<file path="src/rtl/msa_pkg.sv">
// Shared definitions for the MSA beat sequencer: format codes, FSM states,
// op classes and the decode-time classification helper.
package msa_pkg;

    localparam int VEC_W  = 128;
    localparam int LANE_W = 32;
    localparam int BEATS  = VEC_W / LANE_W;
    localparam int BEAT_W = $clog2(BEATS);
    localparam int MEM_TO = 15;
    localparam int TO_W   = $clog2(MEM_TO + 1);

    localparam logic [3:0] FMT_I8     = 4'd0;
    localparam logic [3:0] FMT_I5     = 4'd1;
    localparam logic [3:0] FMT_I10    = 4'd2;
    localparam logic [3:0] FMT_BIT    = 4'd3;
    localparam logic [3:0] FMT_3R     = 4'd4;
    localparam logic [3:0] FMT_ELM    = 4'd5;
    localparam logic [3:0] FMT_3RF    = 4'd6;
    localparam logic [3:0] FMT_2R     = 4'd7;
    localparam logic [3:0] FMT_2RF    = 4'd8;
    localparam logic [3:0] FMT_VEC    = 4'd9;
    localparam logic [3:0] FMT_BRANCH = 4'd11;

    typedef enum logic [1:0] {
        ST_IDLE = 2'd0,
        ST_EXEC = 2'd1,
        ST_MEM  = 2'd2,
        ST_DONE = 2'd3
    } state_e;

    typedef enum logic [1:0] {
        CLS_NONE = 2'd0,
        CLS_ELM  = 2'd1,
        CLS_VEC  = 2'd2,
        CLS_MEM  = 2'd3
    } op_class_e;

    typedef struct packed {
        op_class_e  cls;
        logic       is_store;
        logic [4:0] wd;
        logic [4:0] ws;
        logic [4:0] wt;
    } op_t;

    // Undefined format codes fall into CLS_NONE so they retire without datapath activity.
    function automatic op_class_e classify(input logic [3:0] fmt, input logic is_mem);
        op_class_e cls;
        if (is_mem) begin
            cls = CLS_MEM;
        end else begin
            case (fmt)
                FMT_ELM:    cls = CLS_ELM;
                FMT_I8, FMT_I5, FMT_I10, FMT_BIT, FMT_3R,
                FMT_3RF, FMT_2R, FMT_2RF, FMT_VEC:
                            cls = CLS_VEC;
                FMT_BRANCH: cls = CLS_NONE;
                default:    cls = CLS_NONE;
            endcase
        end
        return cls;
    endfunction

endpackage

</file>
<file path="src/rtl/msa_beat_sequencer_if.sv">
// Decode-side handshake plus VRF / lane ALU / memory port controls of the sequencer.
interface msa_beat_sequencer_if;

    logic                         in_valid;
    logic                         in_ready;
    logic [3:0]                   fmt;
    logic                         is_mem;
    logic                         is_store;
    logic [4:0]                   wd;
    logic [4:0]                   ws;
    logic [4:0]                   wt;
    logic [msa_pkg::BEAT_W-1:0]   vrf_beat;
    logic                         vrf_we;
    logic [4:0]                   vrf_wd;
    logic [4:0]                   vrf_ws;
    logic [4:0]                   vrf_wt;
    logic                         alu_go;
    logic                         mem_req;
    logic                         mem_we;
    logic                         mem_ack;
    logic                         busy;
    logic                         retire;
    logic                         err;

    modport master (
        output in_valid, fmt, is_mem, is_store, wd, ws, wt, mem_ack,
        input  in_ready, vrf_beat, vrf_we, vrf_wd, vrf_ws, vrf_wt,
               alu_go, mem_req, mem_we, busy, retire, err
    );

    modport slave (
        input  in_valid, fmt, is_mem, is_store, wd, ws, wt, mem_ack,
        output in_ready, vrf_beat, vrf_we, vrf_wd, vrf_ws, vrf_wt,
               alu_go, mem_req, mem_we, busy, retire, err
    );

endinterface

</file>
<file path="src/rtl/msa_beat_counter.sv">
// Beat index with wrap / last-beat flag, and the memory-wait timeout counter.
module msa_beat_counter
    import msa_pkg::*;
(
    input  logic              clk,
    input  logic              reset_n,
    input  logic              beat_clr,
    input  logic              beat_inc,
    input  logic              to_clr,
    input  logic              to_inc,
    output logic [BEAT_W-1:0] beat,
    output logic              last_beat,
    output logic              to_expire
);

    logic [BEAT_W-1:0] beat_r;
    logic [TO_W-1:0]   to_cnt_r;

    // Beat index: clear wins, increment wraps back to 0 after the last beat
    always_ff @(posedge clk) begin
        if (!reset_n) begin
            beat_r <= '0;
        end else if (beat_clr) begin
            beat_r <= '0;
        end else if (beat_inc) begin
            if (beat_r == BEAT_W'(BEATS - 1)) begin
                beat_r <= '0;
            end else begin
                beat_r <= beat_r + BEAT_W'(1);
            end
        end else begin
            beat_r <= beat_r;
        end
    end

    // Timeout counter: counts unacknowledged request cycles, cleared on ack or exit
    always_ff @(posedge clk) begin
        if (!reset_n) begin
            to_cnt_r <= '0;
        end else if (to_clr) begin
            to_cnt_r <= '0;
        end else if (to_inc) begin
            to_cnt_r <= to_cnt_r + TO_W'(1);
        end else begin
            to_cnt_r <= to_cnt_r;
        end
    end

    assign beat      = beat_r;
    assign last_beat = (beat_r == BEAT_W'(BEATS - 1));
    // Asserted during the MEM_TO-th consecutive wait cycle, so the abort fires on that cycle
    assign to_expire = (to_cnt_r == TO_W'(MEM_TO - 1));

endmodule

</file>
<file path="src/rtl/msa_beat_sequencer.sv">
// Multi-cycle issue controller splitting a 128-bit MSA op into 32-bit beats
// for the lane ALU or the memory port, then pulsing retire.
module msa_beat_sequencer
    import msa_pkg::*;
(
    input  logic                  clk,
    input  logic                  reset_n,
    msa_beat_sequencer_if.slave   bus
);

    state_e            state_r;
    state_e            state_s;
    op_t               op_r;
    logic              accept_s;
    logic              abort_s;
    logic              beat_clr_s;
    logic              beat_inc_s;
    logic              to_clr_s;
    logic              to_inc_s;
    logic              last_beat_s;
    logic              to_expire_s;
    logic [BEAT_W-1:0] beat_s;

    assign accept_s = bus.in_valid && (state_r == ST_IDLE);
    assign abort_s  = (state_r == ST_MEM) && !bus.mem_ack && to_expire_s;

    msa_beat_counter u_beat_counter (
        .clk       (clk),
        .reset_n   (reset_n),
        .beat_clr  (beat_clr_s),
        .beat_inc  (beat_inc_s),
        .to_clr    (to_clr_s),
        .to_inc    (to_inc_s),
        .beat      (beat_s),
        .last_beat (last_beat_s),
        .to_expire (to_expire_s)
    );

    // State register
    always_ff @(posedge clk) begin
        if (!reset_n) begin
            state_r <= ST_IDLE;
        end else begin
            state_r <= state_s;
        end
    end

    // Op latch: class is resolved once at accept, so later fmt changes are irrelevant
    always_ff @(posedge clk) begin
        if (!reset_n) begin
            op_r <= '0;
        end else if (accept_s) begin
            op_r <= '{cls: classify(bus.fmt, bus.is_mem), is_store: bus.is_store,
                      wd: bus.wd, ws: bus.ws, wt: bus.wt};
        end else begin
            op_r <= op_r;
        end
    end

    // Next-state decode
    always_comb begin
        state_s = state_r;
        case (state_r)
            ST_IDLE: begin
                if (bus.in_valid) begin
                    case (classify(bus.fmt, bus.is_mem))
                        CLS_MEM:          state_s = ST_MEM;
                        CLS_ELM, CLS_VEC: state_s = ST_EXEC;
                        default:          state_s = ST_DONE;
                    endcase
                end else begin
                    state_s = ST_IDLE;
                end
            end
            ST_EXEC: begin
                if (last_beat_s || (op_r.cls == CLS_ELM)) begin
                    state_s = ST_DONE;
                end else begin
                    state_s = ST_EXEC;
                end
            end
            ST_MEM: begin
                if (bus.mem_ack && last_beat_s) begin
                    state_s = ST_DONE;
                end else if (abort_s) begin
                    state_s = ST_IDLE;
                end else begin
                    state_s = ST_MEM;
                end
            end
            ST_DONE: state_s = ST_IDLE;
            default: state_s = ST_IDLE;
        endcase
    end

    // Output and beat/timeout counter control decode
    always_comb begin
        bus.in_ready = 1'b0;
        bus.busy     = 1'b0;
        bus.alu_go   = 1'b0;
        bus.vrf_we   = 1'b0;
        bus.mem_req  = 1'b0;
        bus.mem_we   = 1'b0;
        bus.retire   = 1'b0;
        bus.err      = 1'b0;
        bus.vrf_beat = beat_s;
        bus.vrf_wd   = 5'd0;
        bus.vrf_ws   = 5'd0;
        bus.vrf_wt   = 5'd0;
        beat_clr_s   = 1'b0;
        beat_inc_s   = 1'b0;
        to_clr_s     = 1'b1;
        to_inc_s     = 1'b0;
        case (state_r)
            ST_IDLE: begin
                bus.in_ready = 1'b1;
            end
            ST_EXEC: begin
                bus.busy   = 1'b1;
                bus.alu_go = 1'b1;
                bus.vrf_we = 1'b1;
                bus.vrf_wd = op_r.wd;
                bus.vrf_ws = op_r.ws;
                bus.vrf_wt = op_r.wt;
                beat_inc_s = (op_r.cls != CLS_ELM);
            end
            ST_MEM: begin
                bus.busy    = 1'b1;
                bus.mem_req = 1'b1;
                bus.mem_we  = op_r.is_store;
                bus.vrf_we  = bus.mem_ack && !op_r.is_store;
                bus.err     = abort_s;
                bus.vrf_wd  = op_r.wd;
                bus.vrf_ws  = op_r.ws;
                bus.vrf_wt  = op_r.wt;
                beat_inc_s  = bus.mem_ack;
                beat_clr_s  = abort_s;
                to_clr_s    = bus.mem_ack || abort_s;
                to_inc_s    = !bus.mem_ack && !abort_s;
            end
            ST_DONE: begin
                bus.busy   = 1'b1;
                bus.retire = 1'b1;
                bus.vrf_wd = op_r.wd;
                bus.vrf_ws = op_r.ws;
                bus.vrf_wt = op_r.wt;
                beat_clr_s = 1'b1;
            end
            default: begin
                bus.in_ready = 1'b0;
            end
        endcase
    end

endmodule

</file>
<file path="src/flat_wrapper.sv">
// flat-port wrapper written by rule: the top's interface ports become plain ports
module msa_beat_sequencer_flat import msa_pkg::*;
  (clk, reset_n, bus_in_valid, bus_fmt, bus_is_mem, bus_is_store, bus_wd, bus_ws, bus_wt, bus_mem_ack, bus_in_ready, bus_vrf_beat, bus_vrf_we, bus_vrf_wd, bus_vrf_ws, bus_vrf_wt, bus_alu_go, bus_mem_req, bus_mem_we, bus_busy, bus_retire, bus_err);
  msa_beat_sequencer_if bus_i ();
  input  logic clk;
  input  logic reset_n;
  input wire logic [$bits(bus_i.in_valid)-1:0] bus_in_valid;
  input wire logic [$bits(bus_i.fmt)-1:0] bus_fmt;
  input wire logic [$bits(bus_i.is_mem)-1:0] bus_is_mem;
  input wire logic [$bits(bus_i.is_store)-1:0] bus_is_store;
  input wire logic [$bits(bus_i.wd)-1:0] bus_wd;
  input wire logic [$bits(bus_i.ws)-1:0] bus_ws;
  input wire logic [$bits(bus_i.wt)-1:0] bus_wt;
  input wire logic [$bits(bus_i.mem_ack)-1:0] bus_mem_ack;
  output wire logic [$bits(bus_i.in_ready)-1:0] bus_in_ready;
  output wire logic [$bits(bus_i.vrf_beat)-1:0] bus_vrf_beat;
  output wire logic [$bits(bus_i.vrf_we)-1:0] bus_vrf_we;
  output wire logic [$bits(bus_i.vrf_wd)-1:0] bus_vrf_wd;
  output wire logic [$bits(bus_i.vrf_ws)-1:0] bus_vrf_ws;
  output wire logic [$bits(bus_i.vrf_wt)-1:0] bus_vrf_wt;
  output wire logic [$bits(bus_i.alu_go)-1:0] bus_alu_go;
  output wire logic [$bits(bus_i.mem_req)-1:0] bus_mem_req;
  output wire logic [$bits(bus_i.mem_we)-1:0] bus_mem_we;
  output wire logic [$bits(bus_i.busy)-1:0] bus_busy;
  output wire logic [$bits(bus_i.retire)-1:0] bus_retire;
  output wire logic [$bits(bus_i.err)-1:0] bus_err;
  assign bus_i.in_valid = bus_in_valid;
  assign bus_i.fmt = bus_fmt;
  assign bus_i.is_mem = bus_is_mem;
  assign bus_i.is_store = bus_is_store;
  assign bus_i.wd = bus_wd;
  assign bus_i.ws = bus_ws;
  assign bus_i.wt = bus_wt;
  assign bus_i.mem_ack = bus_mem_ack;
  assign bus_in_ready = bus_i.in_ready;
  assign bus_vrf_beat = bus_i.vrf_beat;
  assign bus_vrf_we = bus_i.vrf_we;
  assign bus_vrf_wd = bus_i.vrf_wd;
  assign bus_vrf_ws = bus_i.vrf_ws;
  assign bus_vrf_wt = bus_i.vrf_wt;
  assign bus_alu_go = bus_i.alu_go;
  assign bus_mem_req = bus_i.mem_req;
  assign bus_mem_we = bus_i.mem_we;
  assign bus_busy = bus_i.busy;
  assign bus_retire = bus_i.retire;
  assign bus_err = bus_i.err;
  msa_beat_sequencer u_core (.clk(clk), .reset_n(reset_n), .bus(bus_i));
endmodule
</file>
<file path="config.mk">
export PLATFORM = ihp-sg13g2
export DESIGN_NAME = msa_beat_sequencer_flat
export DESIGN_NICKNAME = d
export VERILOG_FILES = /design/src/rtl/msa_pkg.sv /design/src/rtl/msa_beat_sequencer_if.sv /design/src/rtl/msa_beat_counter.sv /design/src/rtl/msa_beat_sequencer.sv /design/src/flat_wrapper.sv
export SDC_FILE = /design/constraint.sdc
export NUM_CORES = 1
export LEC_CHECK = 0
export BUFFER_PORTS_ARGS = -buffer_cell sg13g2_buf_2
export CAP_MARGIN = 15
export CELL_PAD_IN_SITES_DETAIL_PLACEMENT = 1
export CELL_PAD_IN_SITES_GLOBAL_PLACEMENT = 1
export CORE_MARGIN = 17
export CORE_UTILIZATION = 40
export DETAILED_ROUTE_END_ITERATION = 8
export PLACE_DENSITY_LB_ADDON = 0.15
export SLEW_MARGIN = 10
export SYNTH_ARGS = -nofsm -noshare
export SYNTH_HDL_FRONTEND = slang
export SYNTH_SLANG_ARGS = --single-unit
</file>
<file path="constraint.sdc">
create_clock -name clk -period 1.7 [get_ports clk]
set_input_delay 0.51 -clock clk [delete_from_list [all_inputs] [get_ports clk]]
set_output_delay 0.51 -clock clk [all_outputs]
set_load 0.05 [all_outputs]
</file>
==> results of run 1 <==
==> layer usage <==
layer   vias to the layer above  part of all wire [%]  GRT usage (%)
Metal1                      682                     -              -
Metal2                      548                    62           18.3
Metal3                        9                    37           8.59
Metal4                        0                   1.2              0
Metal5                        -                     0              0
==> worst max-delay path, stage by stage <==
cell and delay, ns:
buf_2 0.08, nor2_1 0.08, nand4_1 0.19, nor3_2 0.11, buf_2 0.18
==> layout make-up <==
cell class | count | area [um2] | share of cell area (%)
Clock inverter | 2 | 10.9 | 0.347
Clock buffer | 5 | 72.6 | 2.31
Tie cell | 26 | 189 | 6.01
Multi-Input combinational cell | 117 | 1030 | 32.9
Timing Repair Buffer | 58 | 510 | 16.2
Inverter | 9 | 49.0 | 1.56
Sequential cell | 26 | 1270 | 40.6
==> placed cells by master (no fill, tap or decap), types with 5 or more instances in the layout <==
cell,Yosys,layout
buf_2,0,49
nand2_1,36,36
dfrbpq_1,26,26
tiehi,1,26
a21oi_1,22,22
nor2b_1,17,17
inv_1,9,11
buf_1,2,9
nor2_1,7,7
o21ai_1,7,7
nand2b_1,5,5
buf_4,1,5
==> flip-flops by register name, summed over array words and instances, names as in the netlist <==
signal                          flops
u_core.state_r                      2
u_core.u_beat_counter.to_cnt_r      4
u_core.op_r                        18
u_core.u_beat_counter.beat          2
==> per-stage QoR <==
stage,utilization (%),setup WS (ns),instances,hold WS [ns],power [mW]
final,53.7,0.0459,243,0.305,1.40
after global routing,53.7,0.0363,243,0.325,1.47
after CTS,53.7,0.0655,243,0.306,1.42
after floorplan,-,0.139,183,0.276,1.09
after detailed placement,52.3,0.0735,236,0.292,1.17
after global placement,52.3,0.150,236,0.284,1.16
==> cells by family (layout without fill, tap and decap cells) <==
logic type	Yosys count	after routing	synth area share (%)
buf+inv	14	74	5.15
xor+xnor	1	1	0.597
other cells	1	26	0.298
compound gates	34	34	13.3
flops	26	26	52.4
simple gates	82	82	28.3
==> report_power, final <==
part | total [mW] | switching, mW | internal, mW
clock | 0.246 | 0.134 | 0.112
sequential | 0.906 | 0.0195 | 0.886
combinational | 0.252 | 0.168 | 0.0844
==> worst max-delay path by stage <==
| stage | depth (start not counted) | endpoint | start | slack [ns] |
|---|---|---|---|---|
| after detailed placement | 5 | bus_err | bus_mem_ack | 0.07 |
| after global routing | 5 | bus_err | bus_mem_ack | 0.04 |
| after global placement | 5 | bus_err | bus_mem_ack | 0.15 |
| after floorplan | 3 | bus_err | bus_mem_ack | 0.14 |
| final | 5 | bus_err | bus_mem_ack | 0.05 |
| after CTS | 5 | bus_err | bus_mem_ack | 0.07 |
==> metrics list, run 1 <==
- For the final routed database, the setup TNS stands at 0 ns.
- For this run, the register share of the synthesized area comes to 52.4%.
- Most frequently used cell type in the post-synthesis netlist: nand2_1
- Max-cap violation count: 0
- In this run the static leakage power is around 160 nW.
- For this floorplan the total number of well-tap instances is 0.
* Status: finished clean
* Synth area leaders: dfrbpq_1 (52%), nand2_1 (11%), a21oi_1 (8.2%)
- Flip-flop and latch count after synthesis: 26
- After layout, the worst path uses 97.3% of the clock period.
- Flip-flop cell with the highest count after synthesis: dfrbpq_1
- Wire length on Metal4: approximately 64 um
- Clock tree synthesis selected as its root buffer the cell buf_4.
- For this design, the sink count on the clock tree is 26.
- The H-tree generated during clock tree synthesis spans 2 levels.
- Post-synth top area share: ~52%
- The final layout contains routed wiring with a total length of between 5 and 6 mm.
* Post-synthesis cell area: 2430 um2
- Pin count of the biggest net entering global routing: 9
- The final hold violation count is 0.
- Worst Reg2Reg Path Length in Cells: 5
- Net count reported at finish: approximately 270
- Global-route wire length before repair: between 8 and 9 mm
- Total global routing track utilization: under 10%
- For the worst setup path, the data required time is 1.19 ns.
- Highest fanout seen on the critical path: 4
- Final standard cell area without fillers: between 3000 and 4000 um2
- Cell taking the most area after synthesis: dfrbpq_1
* Clock input transition at the sequential cells of the worst setup and hold paths: around 0.050 ns
- Initial Utilization: between 40% and 50%
- At the pin with the least slew margin, the transition time is about 0.18 ns.
- Row generation in the floorplan step produced 20 rows.
- In the routed layout, each cell is associated on average with a via count of slightly above 5.
- In this run the vertical extent of the chip is ~110 um.
* Clock tree buffer depth: 2
- Setup bufs post-CTS: 0
- Achievable frequency: between 600 and 700 MHz
- The worst pin sits at a relative slew slack of 92.7%.
- Top cells by instance count after synthesis: nand2_1 (36), dfrbpq_1 (26), a21oi_1 (22)
- Distinct cell type count after synthesis: 27
- Horizontal die dimension: between 100 and 150 um
- The number of global-route vias before repair was between 1k and 1.5k.
* Reg-to-reg critical path endpoint: u_core.op_r[1]$_SDFFE_PN0P_
* I/O Pins: 50
- Avg Cell Area, Syn: ~15 um2
- Post-route Metal2 wirelength: 3.41 mm
- Number of pins exceeding their max-slew limit in the final report: 0
* Hold-critical path depth: 2
- Overall die area: roughly 13,000 um2
* Clock skew after layout: between 0.003 and 0.004 ns
* Total cell area at the placement stage: between 3000 and 4000 um2
- Routed wirelength normalized by instance count: about 23 um
- Data on the critical path arrives at its endpoint at around 1.1 ns.
- HP Start: u_core.op_r[5]$_SDFFE_PN0P_
- Across the VDD grid, the largest voltage drop is ~0.0032 V.
- FILL cells: roughly 430
- In this run the register-to-register setup slack is 0.63 ns.
- Hold WC Path Type: reg2reg
* Vias post-DR: between 1k and 1.5k
- The worst setup path is of the in2out kind.
- Compared with the post-synthesis result, the final layout area differs by 29.0%.
* Count of mapped cells out of synthesis: roughly 160
* Clock tree from TritonCTS: done
- The worst register-to-register path begins at u_core.state_r[0]$_SDFF_PN0_.
- Buffers placed on the I/O ports in this run total slightly below 50.
* CORE AREA: just under 6000 um2
* Initial antenna violation count: 0
- After the first detailed-routing iteration, the DRC count stood at 70.
- Layout cell share with drive strength beyond 1: 24.3%
- Critical Path Sink Type: output port
- The repair_antennas step left the layout with diodes totalling 0.
- Initial DRT Pass Iterations: 5
* Post-DP HPWL: about 4.6 mm
- The max-fanout violation count was 0.
- Type of origin of the critical path: input pin
- For this design the ratio of total power to cell area is around 450 nW/um2.
* Metal3 layer wire length in the routed design: between 2 and 2.5 mm
- Number of CTS-inserted buffers: 5
- Tmin final: 1.65 ns
- Yosys warning total: 1
- Hold endpoint: u_core.op_r[5]$_SDFFE_PN0P_
- For this run, design rule violations remaining after detail routing come to 0.
* Final setup vio count: 0
- Clock latency on the worst-skew pair, taken at its later pin, is 0.20 ns.
- Number of instances resized during post-cts repair: 0
* Setup repair after global routing missed its margin: no
- Final RePlAce weighted congestion: roughly 0.51
- The detail route stage leaves a number of antenna-violating nets equal to 0.
- For this run the aggregate overflow at the end of global routing stands at 0.
* Hold buffers post-CTS: 0
No activity file was read; power rests on OpenSTA's default activity.
==> inputs of run 2 (changes only) <==
- SETUP_SLACK_MARGIN: unset -> 0.1
==> metrics list, run 2 (synthesis gave the netlist of run 1 again) <==
- Status: finished clean
- The top-level I/O count is 50 (unchanged).
- Vert. Die Dim: 112 um (unchanged)
* Post-DP HPWL: 4.58 mm (unchanged)
- Leading registers by flop count: u_core.op_r (18), u_core.u_beat_counter.to_cnt_r (4)
- Total DRC errors in the routed layout: 0 (unchanged)
- CTS Root Buffer Type: buf_4
* Tapcell count: 0 (unchanged)
- Clock input transition at the sequential cells of the worst setup and hold paths: 0.05 ns (about the same)
* Share of the clock period used by the worst path: 93.1% (-4.2 points)
- The area of the core region was 5840 um2 (unchanged).
- The number of cell rows is 20 (unchanged).
- Global-route wire length before repair: 8.65 mm (unchanged)
- Setup repair after global routing missed its margin: yes
- Max-Slew Margin vs Limit: 92.7% (about the same)
* HP Start: u_core.op_r[5]$_SDFFE_PN0P_
* Hold WC Path Type: reg2reg
- The post-layout utilization of the core is 54.3% (+0.56 points).
- The routability congestion estimate from global placement is 0.508 (unchanged).
- Drt first-iter violations: 83 (+19%)
- Growth of design area from synthesis to finish: 30.4%
- The number of buffers inserted by hold repair at cts was 0 (unchanged).
* FILL cells: 428 (+0.47%)
- u_core.op_r holds more flip-flops than any other register.
* Clock tree from TritonCTS: done
- The final critical delay including setup and external delays is 1.58 ns (-0.0707 ns).
- The worst setup path is launched from an input pin.
- Hold-critical path depth: 2 (unchanged)
- Total cell area at the placement stage: 3060 um2 (unchanged)
* Clock tree buffer depth: 2 (unchanged)
- The leakage power figure came to 156 nW (-1.4%).
- Initial antenna violation count: 0 (unchanged)
- Ratio of routed vias to standard cells: 5.10 (about the same)
* Final standard cell area without fillers: 3170 um2 (+1.0%)
- The number of setup violations in the final report is 0 (unchanged).
- The worst register-to-register path ends at u_core.op_r[1]$_SDFFE_PN0P_.
- Tracing the worst setup path back leads to its startpoint at bus_mem_ack.
- The largest net degree at the start of global routing came to 9 (unchanged).
- Hold endpoint: u_core.op_r[5]$_SDFFE_PN0P_
- The arrival time of the worst setup path was 1.07 ns (-0.07 ns).
- Maximum resistive drop on vdd: 0.00321 V (-0.19%)
* Count of clock tree sinks: 26 (unchanged)
- The top cell types in the final layout, fill and taps aside, are buf_2 (50), nand2_1 (36), dfrbpq_1 (26), tiehi (26), a21oi_1 (22).
- The setup slack on the worst flop-to-flop path is 0.62 ns (about the same).
* Number of CTS-inserted buffers: 5 (unchanged)
- Pwr/cell area: 444 nW/um2 (-0.80%)
- The number of antenna diodes is 0 (unchanged).
* Commonest non-fill, non-tap cell in the layout: buf_2
- Worst Reg2Reg Path Length in Cells: 5 (unchanged)
- Clock skew after layout: 0.00416 ns (+0.000468 ns)
- Horizontal die dimension: 112 um (unchanged)
- Source-to-sink clock delay at the later pin of the worst-skew pair: 0.20 ns (about the same)
- The final setup TNS is 0 ns (unchanged).
- The number of iterations in the first detailed-routing pass was 4 (-1).
- The total routing usage reported by global routing is 6.40% (unchanged).
- The number of flip-flops in the largest register came to 18 (unchanged).
* Initial Utilization: 41.6% (unchanged)
* Critical Path RT: 1.19 ns (about the same)
- The transition time at the pin with the least slew margin came to 0.184 ns (-0.000256 ns).
- The biggest fanout along the worst timing path came to 4 (unchanged).
- Type of the setup path with the least slack: in2out
* Final Hold Viols: 0 (unchanged)
* Final total power: 1.41 mW (+0.23%)
- Overall die area: 12,500 um2 (unchanged)
* Launch instance of the worst register-to-register path: u_core.state_r[0]$_SDFF_PN0_
* Net count reported at finish: 270 (+0.75%)
- The global-route congestion overflow total came to 0 (unchanged).
* Port Buf Inserts: 49 (unchanged)
- Max-fanout violation count: 0 (unchanged)
* Achievable frequency: 632 MHz (+4.5%)
- The count of antenna-violating nets left after detailed routing is 0 (unchanged).
- Number of global-route vias before repair: 1,339 (unchanged)
* Critical Path Sink Type: output port
- The number of levels the H-tree was split into is 2 (unchanged).
- Number of pins exceeding their max-slew limit in the final report: 0 (unchanged)
- Max-cap violation count: 0 (unchanged)
- Layout cell share with drive strength beyond 1: 24.9% (+0.62 points)
* Vias post-DR: 1,250 (+0.89%)
- The average wire length per cell after detail routing was 22.7 um (+0.14%).
* Routed WL: 5.56 mm (+0.96%)
## run 2: area by class of cell
cell class,instances,area [um2],area share [%]
Sequential cell,26,1270,40.2
Inverter,9,49.0,1.54
Timing Repair Buffer,60,543,17.1
Clock buffer,5,72.6,2.29
Tie cell,26,189,5.95
Clock inverter,2,10.9,0.343
Multi-Input combinational cell,117,1030,32.6
## run 2: layer usage
layer | wire length (um) | vias up | global-route usage [%]
Metal3 | 2070 | 11 | 8.59
Metal4 | 48 | 0 | 0
Metal1 | - | 686 | -
Metal5 | 0 | - | 0
Metal2 | 3440 | 553 | 18.3
## run 2: how the worst max path moves through the flow
| stage | to | slack [ns] | depth (start not counted) |
|---|---|---|---|
| global placement | bus_err | 0.15 | 5 |
| floorplan | bus_err | 0.14 | 3 |
| global route | bus_err | 0.08 | 5 |
| detailed placement | bus_err | 0.07 | 5 |
| finish | bus_err | 0.12 | 5 |
| CTS | bus_err | 0.10 | 5 |
## run 2: through the flow
stage / setup slack [ns] / instances / hold WS, ns
2_1_floorplan: 0.139 / 183 / 0.276
3_3_place_gp: 0.150 / 236 / 0.284
3_5_place_dp: 0.0735 / 236 / 0.292
4_1_cts: 0.103 / 243 / 0.306
5_1_grt: 0.0803 / 245 / 0.325
6_report: 0.117 / 245 / 0.305
## run 2: timing repair
item	CTS	global route
endpoints found under the setup margin	1	12
pin swaps	1	0
endpoints found under the hold margin	0	0
setup buffers	0	2
gates cloned	0	0
resized for setup	1	3
## run 2: power breakdown
group / internal [mW] / switching, mW
sequential: 0.886 / 0.0198
clock: 0.112 / 0.133
combinational: 0.0873 / 0.169
## run 2: critical path, cell delays in order
cell and delay [ns]:
buf_2 0.07, nor2_1 0.08, nand4_1 0.16, nor3_2 0.13, buf_8 0.12
==> inputs of run 3 (changes only) <==
- BUFFER_PORTS_ARGS: -buffer_cell sg13g2_buf_2 -> unset
- CORE_MARGIN: 17 -> 35
- DONT_BUFFER_PORTS: unset -> 1
- HOLD_SLACK_MARGIN: unset -> 0.15
==> metrics list, run 3 (synthesis gave the netlist of run 1 again) <==
* Initial DRT Pass Iterations: 4 (unchanged)
- Flip-flop count of the largest register after layout: 18 (unchanged)
* Setup repair after global routing missed its margin: yes
- Achievable frequency: 645 MHz (+2.1%)
* Source-to-sink clock delay at the later pin of the worst-skew pair: 0.19 ns (about the same)
- Walking the worst path, the cells encountered are nor2_1 -> nand4_1 -> nor3_2 -> buf_4.
* Type of the setup path with the least slack: in2out
- The final critical delay including setup and external delays came to 1.55 ns (-0.0328 ns).
- Layout cell share with drive strength beyond 1: 12.0% (-13 points)
- The die span in y is 148 um (+32%).
- The detail-routed via count per cell came to 5.13 (+0.63%).
- Leakage Power: 153 nW (-2.3%)
- Horizontal die dimension: 148 um (+32%)
* Vias post-DR: 1,109 (-11%)
- The worst supply voltage drop on vdd is 0.00277 V (-14%).
* Number of pins exceeding their max-slew limit in the final report: 0 (unchanged)
- The tap cell count is 0 (unchanged).
* Port Buf Inserts: 0 (-100%)
- Net count reported at finish: 241 (-11%)
* Commonest non-fill, non-tap cell in the layout: nand2_1
- Total placed cells including tap cells: 206 (-13%)
- Global-route wire length before repair: 8.46 mm (-2.2%)
* Highest-count cells in the layout ignoring fill and taps: nand2_1 (36), dfrbpq_1 (26), tiehi (26)
* Cell with the largest stage delay on the worst path: nand4_1
* Initial antenna violation count: 0 (unchanged)
- The tree is rooted in a buf_4.
* Number of cell rows: 19 (-5.0%)
- Count of nets left with antenna violations after detail routing: 0 (unchanged)
- The total routing usage reported by global routing is 3.59% (-2.8 points).
- Number of global-route vias before repair: 1,162 (-13%)
- Pin count of the biggest net entering global routing: 9 (unchanged)
- The number of setup violations in the final report was 0 (unchanged).
* Final Hold Viols: 0 (unchanged)
- Clock skew after layout: 0.00171 ns (-0.00245 ns)
* Number of H-tree levels: 2 (unchanged)
- The delay contributed by the slowest stage of the critical path is 0.21 ns (+0.05 ns).
* Pwr/cell area: 464 nW/um2 (+4.5%)
- Drt first-iter violations: 16 (-81%)
- TritonCTS built the clock tree.
- Highest fanout seen on the critical path: 4 (unchanged)
- The post-layout utilization of the core came to 53.3% (-1.0 points).
* Routed wirelength normalized by instance count: 27.2 um (+20%)
- The post-placement setup slack was 0.130 ns (+0.0567 ns).
- The number of sinks driven by the clock tree is 26 (unchanged).
- Clock tree buffer depth: 2 (unchanged)
* Share of the clock period used by the worst path: 91.2% (-1.9 points)
* Max-fanout violation count: 0 (unchanged)
- The post-route worst setup slack came to 0.149 ns (+0.0328 ns).
* Number of diodes: 0 (unchanged)
* Final RePlAce weighted congestion: 0.566 (+11%)
* Worst-margin pin slew: 0.279 ns (+0.0960 ns)
* Critical Path RT: 1.19 ns (about the same)
- The total CTS buffers came to 5 (unchanged).
* Routed WL: 5.87 mm (+5.7%)
* Post-DP HPWL: 5.10 mm (+11%)
- Initial Utilization: 43.6% (+1.9 points)
- Leading registers by flop count: u_core.op_r (18), u_core.u_beat_counter.to_cnt_r (4)
* Max-cap violation count: 0 (unchanged)
* Type of origin of the critical path: input pin
* Total negative setup slack: 0 ns (unchanged)
- Ranked by flip-flop count, first place goes to u_core.op_r.
- The post-route non-filler standard cell count is 216 (-12%).
- The run finished with clean final reports.
- The area of the core region came to 5580 um2 (-4.4%).
- Growth of design area from synthesis to finish: 22.3%
- The remaining routing DRC violations was 0 (unchanged).
- The die outline area is 21,900 um2 (+75%).
* Hold buffers post-CTS: 0 (unchanged)
* Clock input transition at the sequential cells of the worst setup and hold paths: 0.05 ns (about the same)
* Max-Slew Margin vs Limit: 88.9% (-3.8 points)
* Hold WC Path Type: reg2reg
- STA classifies the critical path endpoint as an output port.
- GRT overflow: 0 (unchanged)
- I/O Pins: 50 (unchanged)
- Arrival time of data at the critical path endpoint: 1.04 ns (-0.03 ns)
==> run 3: changes by cell type in the layout (fill, tap and decap cells not counted) <==
| cell | before | now |
|---|---|---|
| buf_1 | 9 | 15 |
| buf_2 | 50 | 9 |
| buf_4 | 5 | 6 |
| buf_8 | 1 | 6 |
==> run 3: layer usage <==
layer,wire length (um),track usage (%),vias up
Metal1,-,-,628
Metal2,3030,8.04,477
Metal3,2830,6.47,4
Metal4,11,0,0
Metal5,0,0,-
==> run 3: layout make-up <==
type,count,area [um2]
multi-input combinational,117,1030
clock inverter,2,10.9
timing repair buffer,31,347
tie,26,189
sequential,26,1270
inverter,9,49.0
fill,416,2610
clock buffer,5,72.6
==> run 3: metrics by stage <==
stage          hold slack, ns  power (mW)  area (um2)
2_1_floorplan           0.276        1.09        2620
3_3_place_gp            0.283        1.14        2870
3_5_place_dp            0.290        1.15        2870
4_1_cts                 0.304        1.39        2950
5_1_grt                 0.324        1.43        2980
6_report                0.302        1.38        2980
==> run 3: power breakdown <==
group          switching, mW  internal [mW]  total (mW)
clock network          0.131          0.112       0.244
registers             0.0399          0.886       0.926
logic                  0.137         0.0723       0.210
==> run 3: timing repair <==
| item | CTS | global route |
|---|---|---|
| pin swaps | 0 | 2 |
| endpoints found under the hold margin | 0 | 0 |
| endpoints found under the setup margin | 2 | 3 |
| resized for setup | 1 | 0 |
| setup buffers | 0 | 3 |
==> run 3: critical path: cells and delay by family <==
kind / cells / cell delay, ns
simple gates: 3 / 0.38
buf+inv: 1 / 0.16
==> run 3: worst paths after layout <==
kind	depth (start not counted)	endpoint	from	slack [ns]
setup / recovery	4	bus_err	bus_mem_ack	0.15
hold / removal	2	u_core.op_r[5]$_SDFFE_PN0P_	u_core.op_r[5]$_SDFFE_PN0P_	0.30
setup reg to reg	5	u_core.u_beat_counter.beat[1]$_SDFFE_PP0P_	u_core.state_r[1]$_SDFF_PN0_	0.51
hold reg to reg	2	u_core.op_r[5]$_SDFFE_PN0P_	u_core.op_r[5]$_SDFFE_PN0P_	0.30
